### config.mk
export PLATFORM = ihp-sg13g2
export DESIGN_NAME = jtag_mem_loader_flat
export DESIGN_NICKNAME = d
export VERILOG_FILES = /design/src/rtl/jtag_mem_loader_if.sv /design/src/rtl/jtag_mem_loader.sv /design/src/flat_wrapper.sv
export SDC_FILE = /design/constraint.sdc
export NUM_CORES = 1
export LEC_CHECK = 0
export ABC_AREA = 1
export BUFFER_PORTS_ARGS = -buffer_cell sg13g2_buf_2
export CORE_ASPECT_RATIO = 0.5
export CORE_MARGIN = 25
export CORE_UTILIZATION = 51
export CTS_BUF_LIST = sg13g2_buf_4
export CTS_CLUSTER_SIZE = 6
export DETAILED_ROUTE_END_ITERATION = 7
export PLACE_DENSITY = 0.83
export SYNTH_ARGS = -nofsm -noshare
export SYNTH_HDL_FRONTEND = slang
export SYNTH_SLANG_ARGS = --single-unit
### constraint.sdc
create_clock -name clk -period 1.9 [get_ports clk]
set_clock_uncertainty 0.2 [all_clocks]
set_input_delay 0.095 -clock clk [delete_from_list [all_inputs] [get_ports clk]]
set_output_delay 0.095 -clock clk [all_outputs]
set_load 0.01 [all_outputs]
### src/rtl/jtag_mem_loader_if.sv
// ---------------------------------------------------------------------------
// jtag_mem_loader_if
//   Bundle of the word-serial J-port (host side) and the shared memory bus
//   (memory side) around jtag_mem_loader.
//
//   master : the test host plus memory environment. It drives the session
//            controls, load data, dump-ready and memory read data.
//   slave  : the loader. It drives the handshakes, memory address, data and
//            strobes, and the busy/done status.
//
//   Parameters: WIDTH (word width), AW (shared memory address width).
// ---------------------------------------------------------------------------
interface jtag_mem_loader_if #(
    parameter int WIDTH = 32,
    parameter int AW    = 9
);
    // J-port
    logic             Jen;
    logic             Jmode;
    logic [WIDTH-1:0] Jin;
    logic             Jin_valid;
    logic             Jin_ready;
    logic [WIDTH-1:0] Jout;
    logic             Jout_valid;
    logic             Jout_ready;
    // memory bus
    logic [AW-1:0]    mem_addr;
    logic [WIDTH-1:0] mem_wdata;
    logic             dmem_we;
    logic             imem_we;
    logic             dmem_re;
    logic             imem_re;
    logic [WIDTH-1:0] dmem_rdata;
    logic [WIDTH-1:0] imem_rdata;
    // status
    logic             busy;
    logic             done;

    modport slave (
        input  Jen, Jmode, Jin, Jin_valid, Jout_ready, dmem_rdata, imem_rdata,
        output Jin_ready, Jout, Jout_valid, mem_addr, mem_wdata,
               dmem_we, imem_we, dmem_re, imem_re, busy, done
    );

    modport master (
        output Jen, Jmode, Jin, Jin_valid, Jout_ready, dmem_rdata, imem_rdata,
        input  Jin_ready, Jout, Jout_valid, mem_addr, mem_wdata,
               dmem_we, imem_we, dmem_re, imem_re, busy, done
    );
endinterface

### src/rtl/jtag_mem_loader.sv
// ---------------------------------------------------------------------------
// jtag_mem_loader
//   Streams program images from the host into data memory then instruction
//   memory (load, Jmode=0), or streams both memories back out (dump,
//   Jmode=1). Within each region addresses run from DEPTH-1 down to 0.
//   busy holds the core in reset for the whole session; done pulses once
//   when a session completes normally. Dropping Jen mid-session aborts.
//
// Ports:
//   clk   rising-edge clock
//   rst   asynchronous active-low reset
//   bus   jtag_mem_loader_if.slave : J-port handshakes, memory bus, busy/done
//   chk   (only with LOADER_CHECKSUM_EN) rotate-and-add checksum of the
//         words moved during the current/last session
//
// Configuration macro: LOADER_CHECKSUM_EN enables the chk accumulator/port.
// ---------------------------------------------------------------------------
module jtag_mem_loader #(
    parameter int WIDTH      = 32,
    parameter int DMEM_DEPTH = 512,
    parameter int IMEM_DEPTH = 512,
    parameter int AW         = $clog2(DMEM_DEPTH > IMEM_DEPTH ? DMEM_DEPTH : IMEM_DEPTH)
) (
    input  logic             clk,
    input  logic             rst,
    jtag_mem_loader_if.slave bus
`ifdef LOADER_CHECKSUM_EN
    ,
    output logic [WIDTH-1:0] chk
`endif
);

    typedef enum logic [3:0] {
        S_IDLE,
        S_LD_D, S_LD_I,
        S_RD_D, S_WT_D, S_OUT_D,
        S_RD_I, S_WT_I, S_OUT_I,
        S_FIN
    } state_t;

    localparam logic [AW-1:0] DTOP = AW'(DMEM_DEPTH - 1);
    localparam logic [AW-1:0] ITOP = AW'(IMEM_DEPTH - 1);

    state_t           state_q, state_d;
    logic [AW-1:0]    cnt_q, cnt_d;
    logic [AW-1:0]    addr_q, addr_d;
    logic [WIDTH-1:0] wdata_q, wdata_d;
    logic             dwe_q, dwe_d;
    logic             iwe_q, iwe_d;
    logic [WIDTH-1:0] jout_q, jout_d;
    logic             done_q, done_d;

    logic in_ld, in_rd, in_out;
    logic jin_ready, jout_valid;
    logic load_acc, dump_hs;

`ifdef LOADER_CHECKSUM_EN
    logic [WIDTH-1:0] chk_q, chk_d;

    function automatic logic [WIDTH-1:0] chk_step(input logic [WIDTH-1:0] c,
                                                  input logic [WIDTH-1:0] w);
        return {c[WIDTH-2:0], c[WIDTH-1]} + w;
    endfunction
`endif

    // Handshake qualifiers depend only on registered state and Jen, never on
    // the opposite side's valid/ready. Gating with Jen keeps an aborting
    // cycle from accepting a word or issuing a read.
    assign in_ld      = (state_q == S_LD_D)  || (state_q == S_LD_I);
    assign in_rd      = (state_q == S_RD_D)  || (state_q == S_RD_I);
    assign in_out     = (state_q == S_OUT_D) || (state_q == S_OUT_I);
    assign jin_ready  = in_ld  && bus.Jen;
    assign jout_valid = in_out && bus.Jen;
    assign load_acc   = jin_ready  && bus.Jin_valid;
    assign dump_hs    = jout_valid && bus.Jout_ready;

    always_comb begin
        state_d = state_q;
        cnt_d   = cnt_q;
        addr_d  = addr_q;
        wdata_d = wdata_q;
        dwe_d   = 1'b0;
        iwe_d   = 1'b0;
        jout_d  = jout_q;
        done_d  = 1'b0;
`ifdef LOADER_CHECKSUM_EN
        chk_d   = chk_q;
`endif
        case (state_q)
            S_IDLE: begin
                if (bus.Jen) begin
                    state_d = bus.Jmode ? S_RD_D : S_LD_D;
                    cnt_d   = DTOP;
`ifdef LOADER_CHECKSUM_EN
                    chk_d   = '0;
`endif
                end
            end

            S_LD_D, S_LD_I: begin
                if (!bus.Jen) begin
                    state_d = S_IDLE;
                end else if (load_acc) begin
                    // Write is registered: it hits memory the cycle after
                    // acceptance, so an abort right after still lands it.
                    addr_d  = cnt_q;
                    wdata_d = bus.Jin;
                    dwe_d   = (state_q == S_LD_D);
                    iwe_d   = (state_q == S_LD_I);
`ifdef LOADER_CHECKSUM_EN
                    chk_d   = chk_step(chk_q, bus.Jin);
`endif
                    if (cnt_q == '0) begin
                        if (state_q == S_LD_D) begin
                            state_d = S_LD_I;
                            cnt_d   = ITOP;
                        end else begin
                            state_d = S_FIN;
                            done_d  = 1'b1;
                        end
                    end else begin
                        cnt_d = cnt_q - 1'b1;
                    end
                end
            end

            S_RD_D: state_d = bus.Jen ? S_WT_D : S_IDLE;
            S_RD_I: state_d = bus.Jen ? S_WT_I : S_IDLE;

            S_WT_D, S_WT_I: begin
                if (!bus.Jen) begin
                    state_d = S_IDLE;
                end else begin
                    jout_d  = (state_q == S_WT_D) ? bus.dmem_rdata : bus.imem_rdata;
                    state_d = (state_q == S_WT_D) ? S_OUT_D : S_OUT_I;
                end
            end

            S_OUT_D, S_OUT_I: begin
                if (!bus.Jen) begin
                    state_d = S_IDLE;
                end else if (dump_hs) begin
`ifdef LOADER_CHECKSUM_EN
                    chk_d = chk_step(chk_q, jout_q);
`endif
                    if (cnt_q == '0) begin
                        if (state_q == S_OUT_D) begin
                            state_d = S_RD_I;
                            cnt_d   = ITOP;
                        end else begin
                            state_d = S_FIN;
                            done_d  = 1'b1;
                        end
                    end else begin
                        cnt_d   = cnt_q - 1'b1;
                        state_d = (state_q == S_OUT_D) ? S_RD_D : S_RD_I;
                    end
                end
            end

            // Hold busy until the host releases Jen.
            S_FIN: if (!bus.Jen) state_d = S_IDLE;

            default: state_d = S_IDLE;
        endcase
    end

    always_ff @(posedge clk or negedge rst) begin
        if (!rst) begin
            state_q <= S_IDLE;
            cnt_q   <= '0;
            addr_q  <= '0;
            wdata_q <= '0;
            dwe_q   <= 1'b0;
            iwe_q   <= 1'b0;
            jout_q  <= '0;
            done_q  <= 1'b0;
`ifdef LOADER_CHECKSUM_EN
            chk_q   <= '0;
`endif
        end else begin
            state_q <= state_d;
            cnt_q   <= cnt_d;
            addr_q  <= addr_d;
            wdata_q <= wdata_d;
            dwe_q   <= dwe_d;
            iwe_q   <= iwe_d;
            jout_q  <= jout_d;
            done_q  <= done_d;
`ifdef LOADER_CHECKSUM_EN
            chk_q   <= chk_d;
`endif
        end
    end

    // Reads present the live counter; writes present the registered address.
    assign bus.mem_addr   = in_rd ? cnt_q : addr_q;
    assign bus.mem_wdata  = wdata_q;
    assign bus.dmem_we    = dwe_q;
    assign bus.imem_we    = iwe_q;
    assign bus.dmem_re    = (state_q == S_RD_D) && bus.Jen;
    assign bus.imem_re    = (state_q == S_RD_I) && bus.Jen;
    assign bus.Jin_ready  = jin_ready;
    assign bus.Jout       = jout_q;
    assign bus.Jout_valid = jout_valid;
    assign bus.busy       = (state_q != S_IDLE);
    assign bus.done       = done_q;
`ifdef LOADER_CHECKSUM_EN
    assign chk            = chk_q;
`endif

endmodule
### src/flat_wrapper.sv
// flat-port wrapper written by rule: the top's interface ports become plain ports
module jtag_mem_loader_flat 
#(
    parameter int WIDTH      = 32,
    parameter int DMEM_DEPTH = 512,
    parameter int IMEM_DEPTH = 512,
    parameter int AW         = $clog2(DMEM_DEPTH > IMEM_DEPTH ? DMEM_DEPTH : IMEM_DEPTH)
)
  (clk, rst, bus_Jen, bus_Jmode, bus_Jin, bus_Jin_valid, bus_Jout_ready, bus_dmem_rdata, bus_imem_rdata, bus_Jin_ready, bus_Jout, bus_Jout_valid, bus_mem_addr, bus_mem_wdata, bus_dmem_we, bus_imem_we, bus_dmem_re, bus_imem_re, bus_busy, bus_done);
  jtag_mem_loader_if #(.WIDTH(WIDTH), .AW(AW)) bus_i ();
  input  logic clk;
  input  logic rst;
  input wire logic [$bits(bus_i.Jen)-1:0] bus_Jen;
  input wire logic [$bits(bus_i.Jmode)-1:0] bus_Jmode;
  input wire logic [$bits(bus_i.Jin)-1:0] bus_Jin;
  input wire logic [$bits(bus_i.Jin_valid)-1:0] bus_Jin_valid;
  input wire logic [$bits(bus_i.Jout_ready)-1:0] bus_Jout_ready;
  input wire logic [$bits(bus_i.dmem_rdata)-1:0] bus_dmem_rdata;
  input wire logic [$bits(bus_i.imem_rdata)-1:0] bus_imem_rdata;
  output wire logic [$bits(bus_i.Jin_ready)-1:0] bus_Jin_ready;
  output wire logic [$bits(bus_i.Jout)-1:0] bus_Jout;
  output wire logic [$bits(bus_i.Jout_valid)-1:0] bus_Jout_valid;
  output wire logic [$bits(bus_i.mem_addr)-1:0] bus_mem_addr;
  output wire logic [$bits(bus_i.mem_wdata)-1:0] bus_mem_wdata;
  output wire logic [$bits(bus_i.dmem_we)-1:0] bus_dmem_we;
  output wire logic [$bits(bus_i.imem_we)-1:0] bus_imem_we;
  output wire logic [$bits(bus_i.dmem_re)-1:0] bus_dmem_re;
  output wire logic [$bits(bus_i.imem_re)-1:0] bus_imem_re;
  output wire logic [$bits(bus_i.busy)-1:0] bus_busy;
  output wire logic [$bits(bus_i.done)-1:0] bus_done;
  assign bus_i.Jen = bus_Jen;
  assign bus_i.Jmode = bus_Jmode;
  assign bus_i.Jin = bus_Jin;
  assign bus_i.Jin_valid = bus_Jin_valid;
  assign bus_i.Jout_ready = bus_Jout_ready;
  assign bus_i.dmem_rdata = bus_dmem_rdata;
  assign bus_i.imem_rdata = bus_imem_rdata;
  assign bus_Jin_ready = bus_i.Jin_ready;
  assign bus_Jout = bus_i.Jout;
  assign bus_Jout_valid = bus_i.Jout_valid;
  assign bus_mem_addr = bus_i.mem_addr;
  assign bus_mem_wdata = bus_i.mem_wdata;
  assign bus_dmem_we = bus_i.dmem_we;
  assign bus_imem_we = bus_i.imem_we;
  assign bus_dmem_re = bus_i.dmem_re;
  assign bus_imem_re = bus_i.imem_re;
  assign bus_busy = bus_i.busy;
  assign bus_done = bus_i.done;
  jtag_mem_loader #(.WIDTH(WIDTH), .DMEM_DEPTH(DMEM_DEPTH), .IMEM_DEPTH(IMEM_DEPTH), .AW(AW)) u_core (.clk(clk), .rst(rst), .bus(bus_i));
endmodule
==> results of run 1 <==
[worst max-delay path, stage by stage (launching register included)]
cell	delay, ps
sg13g2_dfrbpq_1	220
sg13g2_inv_1	80
sg13g2_nor2_2	110
sg13g2_nand2_1	120
sg13g2_inv_1	160
sg13g2_buf_1	220
sg13g2_nand2_1	130
sg13g2_a22oi_1	130
sg13g2_dlygate4sd3_1	400
[final timing paths]
kind	depth (start not counted)	slack (ps)	endpoint
max in group asynchronous	4	750	u_core.bus.Jout[23]$_DFFE_PN0P_
setup reg to reg	8	30	u_core.bus.Jout[1]$_DFFE_PN0P_
min in group asynchronous	3	350	u_core.bus.mem_wdata[10]$_DFFE_PN0P_
setup / recovery	8	30	u_core.bus.Jout[1]$_DFFE_PN0P_
hold / removal	2	100	u_core.cnt_q[7]$_DFFE_PN0P_
hold reg to reg	2	100	u_core.cnt_q[7]$_DFFE_PN0P_
[layer usage]
metal   global-route usage [%]  vias to the layer above  part of all wire, %
Metal1                       -                     2243                    -
Metal5                       0                        -                    0
Metal4                    1.86                        0                   10
Metal3                    12.5                      267                   33
Metal2                    29.7                     2213                   56
[power groups by stage]
| stage | sequential, W | combinational [W] | clock (W) |
|---|---|---|---|
| after floorplan | 0.00404 | 0.00117 | 0 |
| after global placement | 0.00394 | 0.00231 | 0 |
| after detailed placement | 0.00397 | 0.00236 | 0 |
| after CTS | 0.00395 | 0.00258 | 0.000766 |
| after global routing | 0.00404 | 0.00294 | 0.000856 |
| final | 0.00398 | 0.00269 | 0.000772 |
[flip-flops by register name, summed over array words and instances (netlist names)]
signal,flops
u_core.bus.Jout,32
u_core.bus.mem_wdata,32
u_core.addr_q,9
u_core.cnt_q,9
u_core.state_q,4
u_core.bus.dmem_we,1
u_core.bus.done,1
u_core.bus.imem_we,1
[cells by family after synthesis]
group / Yosys count
AOI/OAI and AO/OA: 111
xor gates and xnor gates: 3
buffers and inverters: 80
DFF: 89
muxes: 32
and+or+nand+nor: 125
[repair_timing]
item | CTS | global route
endpoints found under the hold margin | 84 | 0
setup buffers | 0 | 7
hold buffers | 102 | 0
setup endpoints to repair | 0 | 14
resized for setup | 0 | 2
[metrics by stage]
stage | cells | setup slack (ps) | hold WS, ps
2_1_floorplan | 440 | 457 | -10.3
3_3_place_gp | 659 | 219 | 67.8
3_5_place_dp | 659 | 161 | 72.5
4_1_cts | 785 | 24.6 | 97.7
5_1_grt | 792 | -75.3 | 123
6_report | 792 | 25.3 | 101
[final cells by class]
cell class | count | area share (%)
Clock buffer | 17 | 2.15
Clock inverter | 7 | 0.332
Inverter | 58 | 2.83
Multi-Input combinational cell | 271 | 23.5
Sequential cell | 89 | 38.0
Timing Repair Buffer | 350 | 33.2
[placed cells by master (no fill, tap or decap), drive strengths merged, types with 3 or more instances in the layout]
| cell | synthesis | routed |
|---|---|---|
| inv | 58 | 65 |
| nand2b | 4 | 4 |
| nor3 | 3 | 3 |
| a22oi | 32 | 32 |
| xnor2 | 3 | 3 |
| nand2 | 64 | 64 |
| nand3 | 8 | 8 |
| o21ai | 17 | 17 |
| mux2 | 32 | 32 |
| nor2b | 4 | 4 |
| a21oi | 61 | 61 |
| buf | 22 | 265 |
| dfrbpq | 89 | 89 |
| dlygate4sd3 | 0 | 102 |
| nor2 | 39 | 39 |
==> parameters.txt, run 1 <==
Parameter                              Value

Status
  Result of the run ... finished with violations
  Violations in the final reports ... fanout limit

Clock tree
  Clock latency of the later-clocked register in the worst-skew pair ... 300 ps
  CTS buffer count ... 17
  Number of sinks handled by clock tree synthesis ... 89
  Maximum clock path buffer count ... 2
  CTS clock-pin slew for the worst setup and hold paths ... 50 ps
  CTS root buffer ... sg13g2_buf_4
  Clock tree from TritonCTS ... built
  H-tree levels ... 4

Die
  Effective utilization at floorplan ... 53.1%
  FP Rows ... 22
  Number of top-level design ports ... 183
  Vertical extent of the die ... 136 um
  X dimension of the die ... 222 um
  Core Area ... 14300 um2
  DIE AREA ... 30200 um2
  Number of tap instances ... 0

Logic synthesis
  Area contributors post-synth ... sg13g2_dfrbpq_1, sg13g2_mux2_1, sg13g2_a21oi_1
  Main combinational cell family by area after synthesis ... compound AO/OA/AOI/OAI gates
  Number of nets in the synthesized netlist ... 542
  Average size of a mapped cell ... 17.2 um2
  Share of synthesized area spent on multiplexers ... 7.68%
  Number of instances in the synthesized netlist ... 440
  Compound-gate portion of the synthesized area ... 14.1%
  Yosys warning total ... 1
  Share of the synthesized area in the top cell type ... 57.7%
  Flip-flop and latch count after synthesis ... 89
  Cell area after synthesis ... 7560 um2
  Number of distinct library cells after synthesis ... 24
  Post-synthesis sequential area ratio ... 57.7%
  Top cells by instance count after synthesis ... sg13g2_dfrbpq_1, sg13g2_a21oi_1, sg13g2_nand2_1
  Synth Flop Type ... sg13g2_dfrbpq_1
  Xor and xnor area share after synthesis ... 0.576%
  Most repeated cell in the gate-level netlist after synthesis ... sg13g2_dfrbpq_1
  Post-synthesis simple-gate area fraction ... 13.3%
  Yosys top cell by area ... sg13g2_dfrbpq_1

Power and ir drop
  Maximum vdd ir drop ... 12.9 mV
  Switching portion of total power ... 29.5%
  Cell-internal power ... 0.00524 W
  Pwr per Cell Area ... 648 nW/um2
  Sequential share of power ... 53.5%
  Pwr Total ... 0.00744 W
  Lkg Pwr ... 282 nW
  Power dissipated by switching net loads ... 0.00220 W
  Clock network fraction of design power ... 10.4%
  Logic gate share of total power ... 36.1%

Layout
  Layout cell share with drive strength beyond 1 ... 27.8%
  Register Area ... 4360 um2
  Number of diodes added for antenna fixing ... 0
  Final layout net count ... 889
  Final core area utilization ... 80.6%
  Area growth syn-to-layout ... 51.9%
  Post-route design area ... 11500 um2
  Total area of multi-input combinational cells ... 2710 um2
  Fill cell instance count of the final layout ... 523

STA
  Remaining max-slew budget at the tightest pin ... 89.3%
  Total Neg Setup Slack ... 0 ps
  Final hold violation count ... 0
  Transition time at the pin with the least slew margin ... 268 ps
  Highest attainable clock frequency ... 533 MHz
  Max Transition Viols Final ... 0
  Final setup violation count ... 0
  Crit share post-route ... 98.7%
  Max-fanout violation count ... 1
  Final min period ... 1870 ps

Hold path
  Worst hold path startpoint ... u_core.cnt_q[7]$_DFFE_PN0P_
  Type of the most critical hold path ... reg -> reg

Routing
  Initial DRT Pass Iterations ... 4
  Post-route ant nets ... 0
  Number of DRC violations after detailed-routing iteration 0 ... 349
  Wire length on Metal3 ... 8160 um
  Metal4 wire length ... 2540 um
  Number of vias per cell after detailed routing ... 5.96
  Wire length on Metal2 ... 13800 um
  # DRC ... 0
  Via count ... 4723
  Routed Wire Length ... 24500 um
  Post-detailed-route wirelength per cell ... 30.9 um

Setup path
  Crit. End Element ... flip-flop
  Maximum fanout encountered on the critical timing path ... 8
  Worst R2R Start ... u_core.state_q[2]$_DFFE_PN0P_
  Required time of the worst setup path ... 1880 ps
  Beginning of the critical path ... u_core.state_q[2]$_DFFE_PN0P_
  Kind of critical path ... reg -> reg
  Critical path launch point type ... flip-flop
  Arrival time at the worst endpoint ... 1850 ps

Global route
  First-pass GRT wire length ... 34600 um
  Number of antenna violations at the first check in global routing ... 0
  Pin count of the biggest net entering global routing ... 17
  Global router's overall resource usage ... 10.4%
  Grt total ovfl ... 0
  Via count of the first global-routing pass ... 4658

Placed design
  Detailed placement HPWL ... 16000 um
  Number of buffer cells added on primary ports ... 182
  Post-detailed-placement cell area ... 9470 um2
  Gpl congestion ... 0.571

Job
  Max cap viols ... 0
No activity file was read; power rests on OpenSTA's default activity.
==> inputs of run 2 (changes only) <==
--- a/config.mk
+++ b/config.mk
@@ -8,9 +8,8 @@
 export ABC_AREA = 1
 export BUFFER_PORTS_ARGS = -buffer_cell sg13g2_buf_2
 export CORE_ASPECT_RATIO = 0.5
-export CORE_MARGIN = 25
 export CORE_UTILIZATION = 51
-export CTS_BUF_LIST = sg13g2_buf_4
+export CTS_BUF_LIST = sg13g2_buf_8
 export CTS_CLUSTER_SIZE = 6
 export DETAILED_ROUTE_END_ITERATION = 7
 export PLACE_DENSITY = 0.83
==> parameters.txt, run 2 (same netlist as run 1, synthesis figures left out) <==
Parameter                              Value

Die
  Number of tap instances ... 0
  Effective utilization at floorplan ... 52.9%
  DIE AREA ... 25100 um2
  X dimension of the die ... 207 um
  FP Rows ... 22
  Vertical extent of the die ... 121 um
  Number of top-level design ports ... 183
  Core Area ... 14300 um2

Layout
  Number of diodes added for antenna fixing ... 0
  Area growth syn-to-layout ... 54.7%
  Final layout net count ... 889
  Most common cell after layout, fill and taps aside ... sg13g2_buf_2
  Layout cell share with drive strength beyond 1 ... 30.1%
  Commonest cells after routing, fill and taps aside ... sg13g2_buf_2, sg13g2_dlygate4sd3_1, sg13g2_dfrbpq_1
  Post-route design area ... 11700 um2

Clock tree
  CTS clock-pin slew for the worst setup and hold paths ... 30 ps
  H-tree levels ... 4
  CTS buffer count ... 17
  CTS root buffer ... sg13g2_buf_8
  Clock tree from TritonCTS ... built
  Maximum clock path buffer count ... 2
  Clock latency of the later-clocked register in the worst-skew pair ... 230 ps
  Number of sinks handled by clock tree synthesis ... 89

Power and ir drop
  Power dissipated by switching net loads ... 0.00230 W
  Maximum vdd ir drop ... 11.0 mV
  Clock network fraction of design power ... 14.6%
  Sequential share of power ... 50.9%
  Logic gate share of total power ... 34.4%
  Pwr per Cell Area ... 673 nW/um2
  Lkg Pwr ... 294 nW
  Cell-internal power ... 0.00558 W
  Switching portion of total power ... 29.2%

Global route
  Grt total ovfl ... 0
  First-pass GRT wire length ... 35300 um
  Global router's overall resource usage ... 12.7%
  Via count of the first global-routing pass ... 4715
  Number of antenna violations at the first check in global routing ... 0
  Pin count of the biggest net entering global routing ... 17

STA
  Final hold violation count ... 0
  Final min period ... 1840 ps
  Worst hold-check slack ... 3.96 ps
  Crit share post-route ... 96.7%
  Transition time at the pin with the least slew margin ... 262 ps
  Max Transition Viols Final ... 0
  Max-fanout violation count ... 1
  Remaining max-slew budget at the tightest pin ... 89.5%
  Final setup violation count ... 0
  Highest attainable clock frequency ... 544 MHz

Status
  Result of the run ... finished with violations
  Violations in the final reports ... fanout limit

Placed design
  Post-detailed-placement cell area ... 9480 um2
  Number of buffer cells added on primary ports ... 182
  Gpl congestion ... 0.465
  Detailed placement HPWL ... 14600 um

Routing
  Number of DRC violations after detailed-routing iteration 0 ... 349
  Post-route ant nets ... 0
  Initial DRT Pass Iterations ... 4
  Routed Wire Length ... 24400 um
  Number of vias per cell after detailed routing ... 6.19
  Metal4 wire length ... 2450 um
  Via count ... 4904
  Post-detailed-route wirelength per cell ... 30.8 um
  # DRC ... 0
  Wire length on Metal2 ... 13400 um
  Wire length on Metal3 ... 8550 um

Setup path
  Required time of the worst setup path ... 1810 ps
  Kind of critical path ... reg -> reg
  Arrival time at the worst endpoint ... 1750 ps
  Crit. End Element ... flip-flop
  Critical path launch point type ... flip-flop
  Maximum fanout encountered on the critical timing path ... 6

Hold path
  Type of the most critical hold path ... in -> reg

Job
  Max cap viols ... 0
run 2: path summary, 6_finish.rpt:
kind / startpoint / to / slack, ps / cells after the start
max: u_core.state_q[2]$_DFFE_PN0P_ / u_core.bus.Jout[31]$_DFFE_PN0P_ / 60 / 10
min: bus_Jen / u_core.state_q[3]$_DFFE_PN0P_ / 4 / 5
max reg2reg: u_core.state_q[2]$_DFFE_PN0P_ / u_core.bus.Jout[31]$_DFFE_PN0P_ / 60 / 10
min reg2reg: u_core.bus.Jout[20]$_DFFE_PN0P_ / u_core.bus.Jout[20]$_DFFE_PN0P_ / 100 / 2
max in group asynchronous: rst / u_core.bus.mem_wdata[22]$_DFFE_PN0P_ / 720 / 4
min in group asynchronous: rst / u_core.bus.mem_wdata[2]$_DFFE_PN0P_ / 230 / 2
run 2: cell type report:
cell class	count	area, um2
fill	436	2590
timing repair buffer	350	3860
inverter	58	323
clock inverter	7	38.1
multi-input combinational	271	2720
clock buffer	17	401
sequential	89	4360
run 2: power by group through the flow:
| stage | clock (W) | combinational [W] | sequential (W) |
|---|---|---|---|
| finish | 0.00115 | 0.00271 | 0.00401 |
| global route | 0.00123 | 0.00295 | 0.00407 |
| CTS | 0.00114 | 0.00253 | 0.00397 |
| detailed placement | 0 | 0.00233 | 0.00399 |
| global placement | 0 | 0.00228 | 0.00396 |
| floorplan | 0 | 0.00117 | 0.00404 |
run 2: repair_timing:
action                     4_1_cts  5_1_grt
gates resized for setup          0       10
hold buffers                   101        0
hold endpoints to repair        69        0
setup buffers                    0       12
setup endpoints to repair        0       12
run 2: per-stage QoR:
step | setup WS (ps) | setup TNS (ps) | power (W) | util (%) | cells
after floorplan | 457 | 0 | 0.00522 | - | 440
after global routing | -35.4 | -287 | 0.00825 | 81.9 | 792
after global placement | 286 | 0 | 0.00624 | 66.3 | 655
after detailed placement | 235 | 0 | 0.00632 | 66.3 | 655
after CTS | 9.23 | 0 | 0.00764 | 80.9 | 780
final | 62.6 | 0 | 0.00787 | 81.9 | 792
run 2: metal layers:
metal / up-vias / track usage [%] / share of wire [%]
Metal5: - / 0 / 0.041
Metal4: 6 / 2.05 / 10
Metal3: 327 / 15.9 / 35
Metal2: 2336 / 35.8 / 55
Metal1: 2235 / - / -
run 2: critical path: stages (launching register included):
cell                  delay, ps
sg13g2_dfrbpq_1             220
sg13g2_inv_1                 90
sg13g2_nor2_2               130
sg13g2_nand2_2               90
sg13g2_inv_1                 90
sg13g2_nand3_1              100
sg13g2_buf_4                110
sg13g2_buf_4                 90
sg13g2_a21oi_1               90
sg13g2_a22oi_1              100
sg13g2_dlygate4sd3_1        410
==> inputs of run 3 (changes only) <==
--- a/config.mk
+++ b/config.mk
@@ -7,8 +7,11 @@
 export LEC_CHECK = 0
 export ABC_AREA = 1
 export BUFFER_PORTS_ARGS = -buffer_cell sg13g2_buf_2
+export CAP_MARGIN = 40
+export CELL_PAD_IN_SITES_DETAIL_PLACEMENT = 1
+export CELL_PAD_IN_SITES_GLOBAL_PLACEMENT = 2
 export CORE_ASPECT_RATIO = 0.5
-export CORE_UTILIZATION = 51
+export CORE_UTILIZATION = 32
 export CTS_BUF_LIST = sg13g2_buf_8
 export CTS_CLUSTER_SIZE = 6
 export DETAILED_ROUTE_END_ITERATION = 7
==> parameters.txt, run 3 (same netlist as run 1, synthesis figures left out) <==
Parameter                              Value

Status
  Violations in the final reports ... fanout limit
  Result of the run ... finished with violations

Clock tree
  Clock tree from TritonCTS ... built
  Clock latency of the later-clocked register in the worst-skew pair ... 230 ps
  H-tree levels ... 4
  Number of sinks handled by clock tree synthesis ... 89
  CTS clock-pin slew for the worst setup and hold paths ... 30 ps
  Maximum clock path buffer count ... 2
  CTS root buffer ... sg13g2_buf_8
  CTS buffer count ... 17

Layout
  Number of diodes added for antenna fixing ... 0
  Final core area utilization ... 50.9%
  Fill cell instance count of the final layout ... 1573
  Most common cell after layout, fill and taps aside ... sg13g2_buf_2
  Area growth syn-to-layout ... 54.7%
  Layout cell share with drive strength beyond 1 ... 29.0%
  Final layout net count ... 889
  Commonest cells after routing, fill and taps aside ... sg13g2_buf_2, sg13g2_dlygate4sd3_1, sg13g2_dfrbpq_1

STA
  Final setup violation count ... 0
  Remaining max-slew budget at the tightest pin ... 86.5%
  Transition time at the pin with the least slew margin ... 339 ps
  Total Neg Setup Slack ... 0 ps
  Max Transition Viols Final ... 0
  Max-fanout violation count ... 1
  Final hold violation count ... 0
  Final min period ... 1810 ps
  Setup repair after global routing missed its margin ... yes
  Crit share post-route ... 95.5%
  Highest attainable clock frequency ... 551 MHz

Setup path
  CP Cell Sequence ... nor2_2 -> nand4_1 -> nor3_2 -> nand3_1 -> buf_2 -> nor3_2 -> nand2_1 -> o21ai_1 -> dlygate4sd3_1
  Path length in cells of the critical path ... 9
  Delay-heaviest family, CP ... simple AND/OR/NAND/NOR gates
  Top cell by count, worst path ... sg13g2_nor3_2
  Delay contributed by the slowest stage of the critical path ... 380 ps
  Maximum fanout encountered on the critical timing path ... 5
  Worst-path cell with the longest stage delay ... sg13g2_dlygate4sd3_1
  Crit. End Element ... flip-flop
  Arrival time at the worst endpoint ... 1720 ps
  Kind of critical path ... reg -> reg
  Critical path launch point type ... flip-flop
  Combined buffer and inverter count along the critical path ... 2
  Worst Reg2Reg Path Length in Cells ... 9
  Required time of the worst setup path ... 1810 ps

Die
  DIE AREA ... 36300 um2
  Core Area ... 23000 um2
  Effective utilization at floorplan ... 32.9%
  Vertical extent of the die ... 144 um
  Number of tap instances ... 0
  FP Rows ... 28
  Number of top-level design ports ... 183
  X dimension of the die ... 252 um

Power and ir drop
  Logic gate share of total power ... 33.6%
  Switching portion of total power ... 28.8%
  Cell-internal power ... 0.00553 W
  Maximum vdd ir drop ... 14.9 mV
  Sequential share of power ... 51.3%
  Power dissipated by switching net loads ... 0.00224 W
  Pwr per Cell Area ... 664 nW/um2
  Lkg Pwr ... 715 nW
  Clock network fraction of design power ... 15.1%

Routing
  Post-route ant nets ... 0
  Metal4 wire length ... 641 um
  Wire length on Metal2 ... 15500 um
  Routed Wire Length ... 24200 um
  Post-detailed-route wirelength per cell ... 30.6 um
  Initial DRT Pass Iterations ... 4
  Number of DRC violations after detailed-routing iteration 0 ... 331
  Number of vias per cell after detailed routing ... 5.64
  # DRC ... 0
  Via count ... 4465
  Wire length on Metal3 ... 8040 um

Job
  Max cap viols ... 0

Global route
  Global router's overall resource usage ... 8.71%
  Pin count of the biggest net entering global routing ... 17
  Grt total ovfl ... 0
  Number of antenna violations at the first check in global routing ... 0
  First-pass GRT wire length ... 35500 um
  Via count of the first global-routing pass ... 4742

Hold path
  Type of the most critical hold path ... in -> reg
  Instance count along the most critical hold path ... 5

Placed design
  Detailed placement HPWL ... 16900 um
  Number of buffer cells added on primary ports ... 182
  Gpl congestion ... 0.507
run 3: path summary, 6_finish.rpt:
path	to	startpoint	slack, ps
min in group asynchronous	u_core.addr_q[7]$_DFFE_PN0P_	rst	260
hold reg to reg	u_core.bus.Jout[15]$_DFFE_PN0P_	u_core.bus.Jout[15]$_DFFE_PN0P_	100
max in group asynchronous	u_core.bus.Jout[19]$_DFFE_PN0P_	rst	630
hold / removal	u_core.state_q[0]$_DFFE_PN0P_	bus_Jen	10
setup reg to reg	u_core.bus.done$_DFF_PN0_	u_core.cnt_q[1]$_DFFE_PN0P_	90
setup / recovery	u_core.bus.done$_DFF_PN0_	u_core.cnt_q[1]$_DFFE_PN0P_	90
run 3: worst register-to-register path: stages, from the launching register on:
cell	delay [ps]
sg13g2_dfrbpq_2	220
sg13g2_nor2_2	90
sg13g2_nand4_1	160
sg13g2_nor3_2	200
sg13g2_nand3_1	100
sg13g2_buf_2	130
sg13g2_nor3_2	90
sg13g2_nand2_1	70
sg13g2_o21ai_1	40
sg13g2_dlygate4sd3_1	380
run 3: area by class of cell:
type	count	area, um2	area share [%]
clock buffers	17	401	3.43
clock inverters	7	38.1	0.326
inverters	58	323	2.76
multi-input cells	271	2720	23.2
flip-flops and latches	89	4360	37.3
repair buffers	350	3860	33.0
run 3: timing repair:
item,CTS,global route
resized for setup,0,5
setup endpoints to repair,0,7
hold buffers,101,0
setup buffers,0,5
endpoints found under the hold margin,71,0
run 3: metrics by stage:
stage	cells	total power [W]	hold slack [ps]	instance area, um2	worst slack, ps
after floorplan	440	0.00522	-10.3	7560	457
after global placement	662	0.00635	69.5	9550	191
after detailed placement	662	0.00641	74.3	9550	188
after CTS	787	0.00772	18.0	11600	36.6
after global routing	792	0.00820	34.8	11700	-49.5
final	792	0.00777	10.3	11700	86.3
run 3: metal layers:
metal / up-vias / GRT usage [%] / part of all wire [%]
Metal5: - / 0 / 0
Metal2: 2154 / 26.6 / 64
Metal4: 0 / 0.305 / 2.6
Metal3: 73 / 10.4 / 33
Metal1: 2238 / - / -
run 3: power by group through the flow:
stage / sequential (W) / clock [W] / combinational [W]
6_report: 0.00399 / 0.00117 / 0.00261
5_1_grt: 0.00407 / 0.00127 / 0.00286
4_1_cts: 0.00396 / 0.00119 / 0.00257
3_5_place_dp: 0.00398 / 0 / 0.00243
3_3_place_gp: 0.00397 / 0 / 0.00238
2_1_floorplan: 0.00404 / 0 / 0.00117
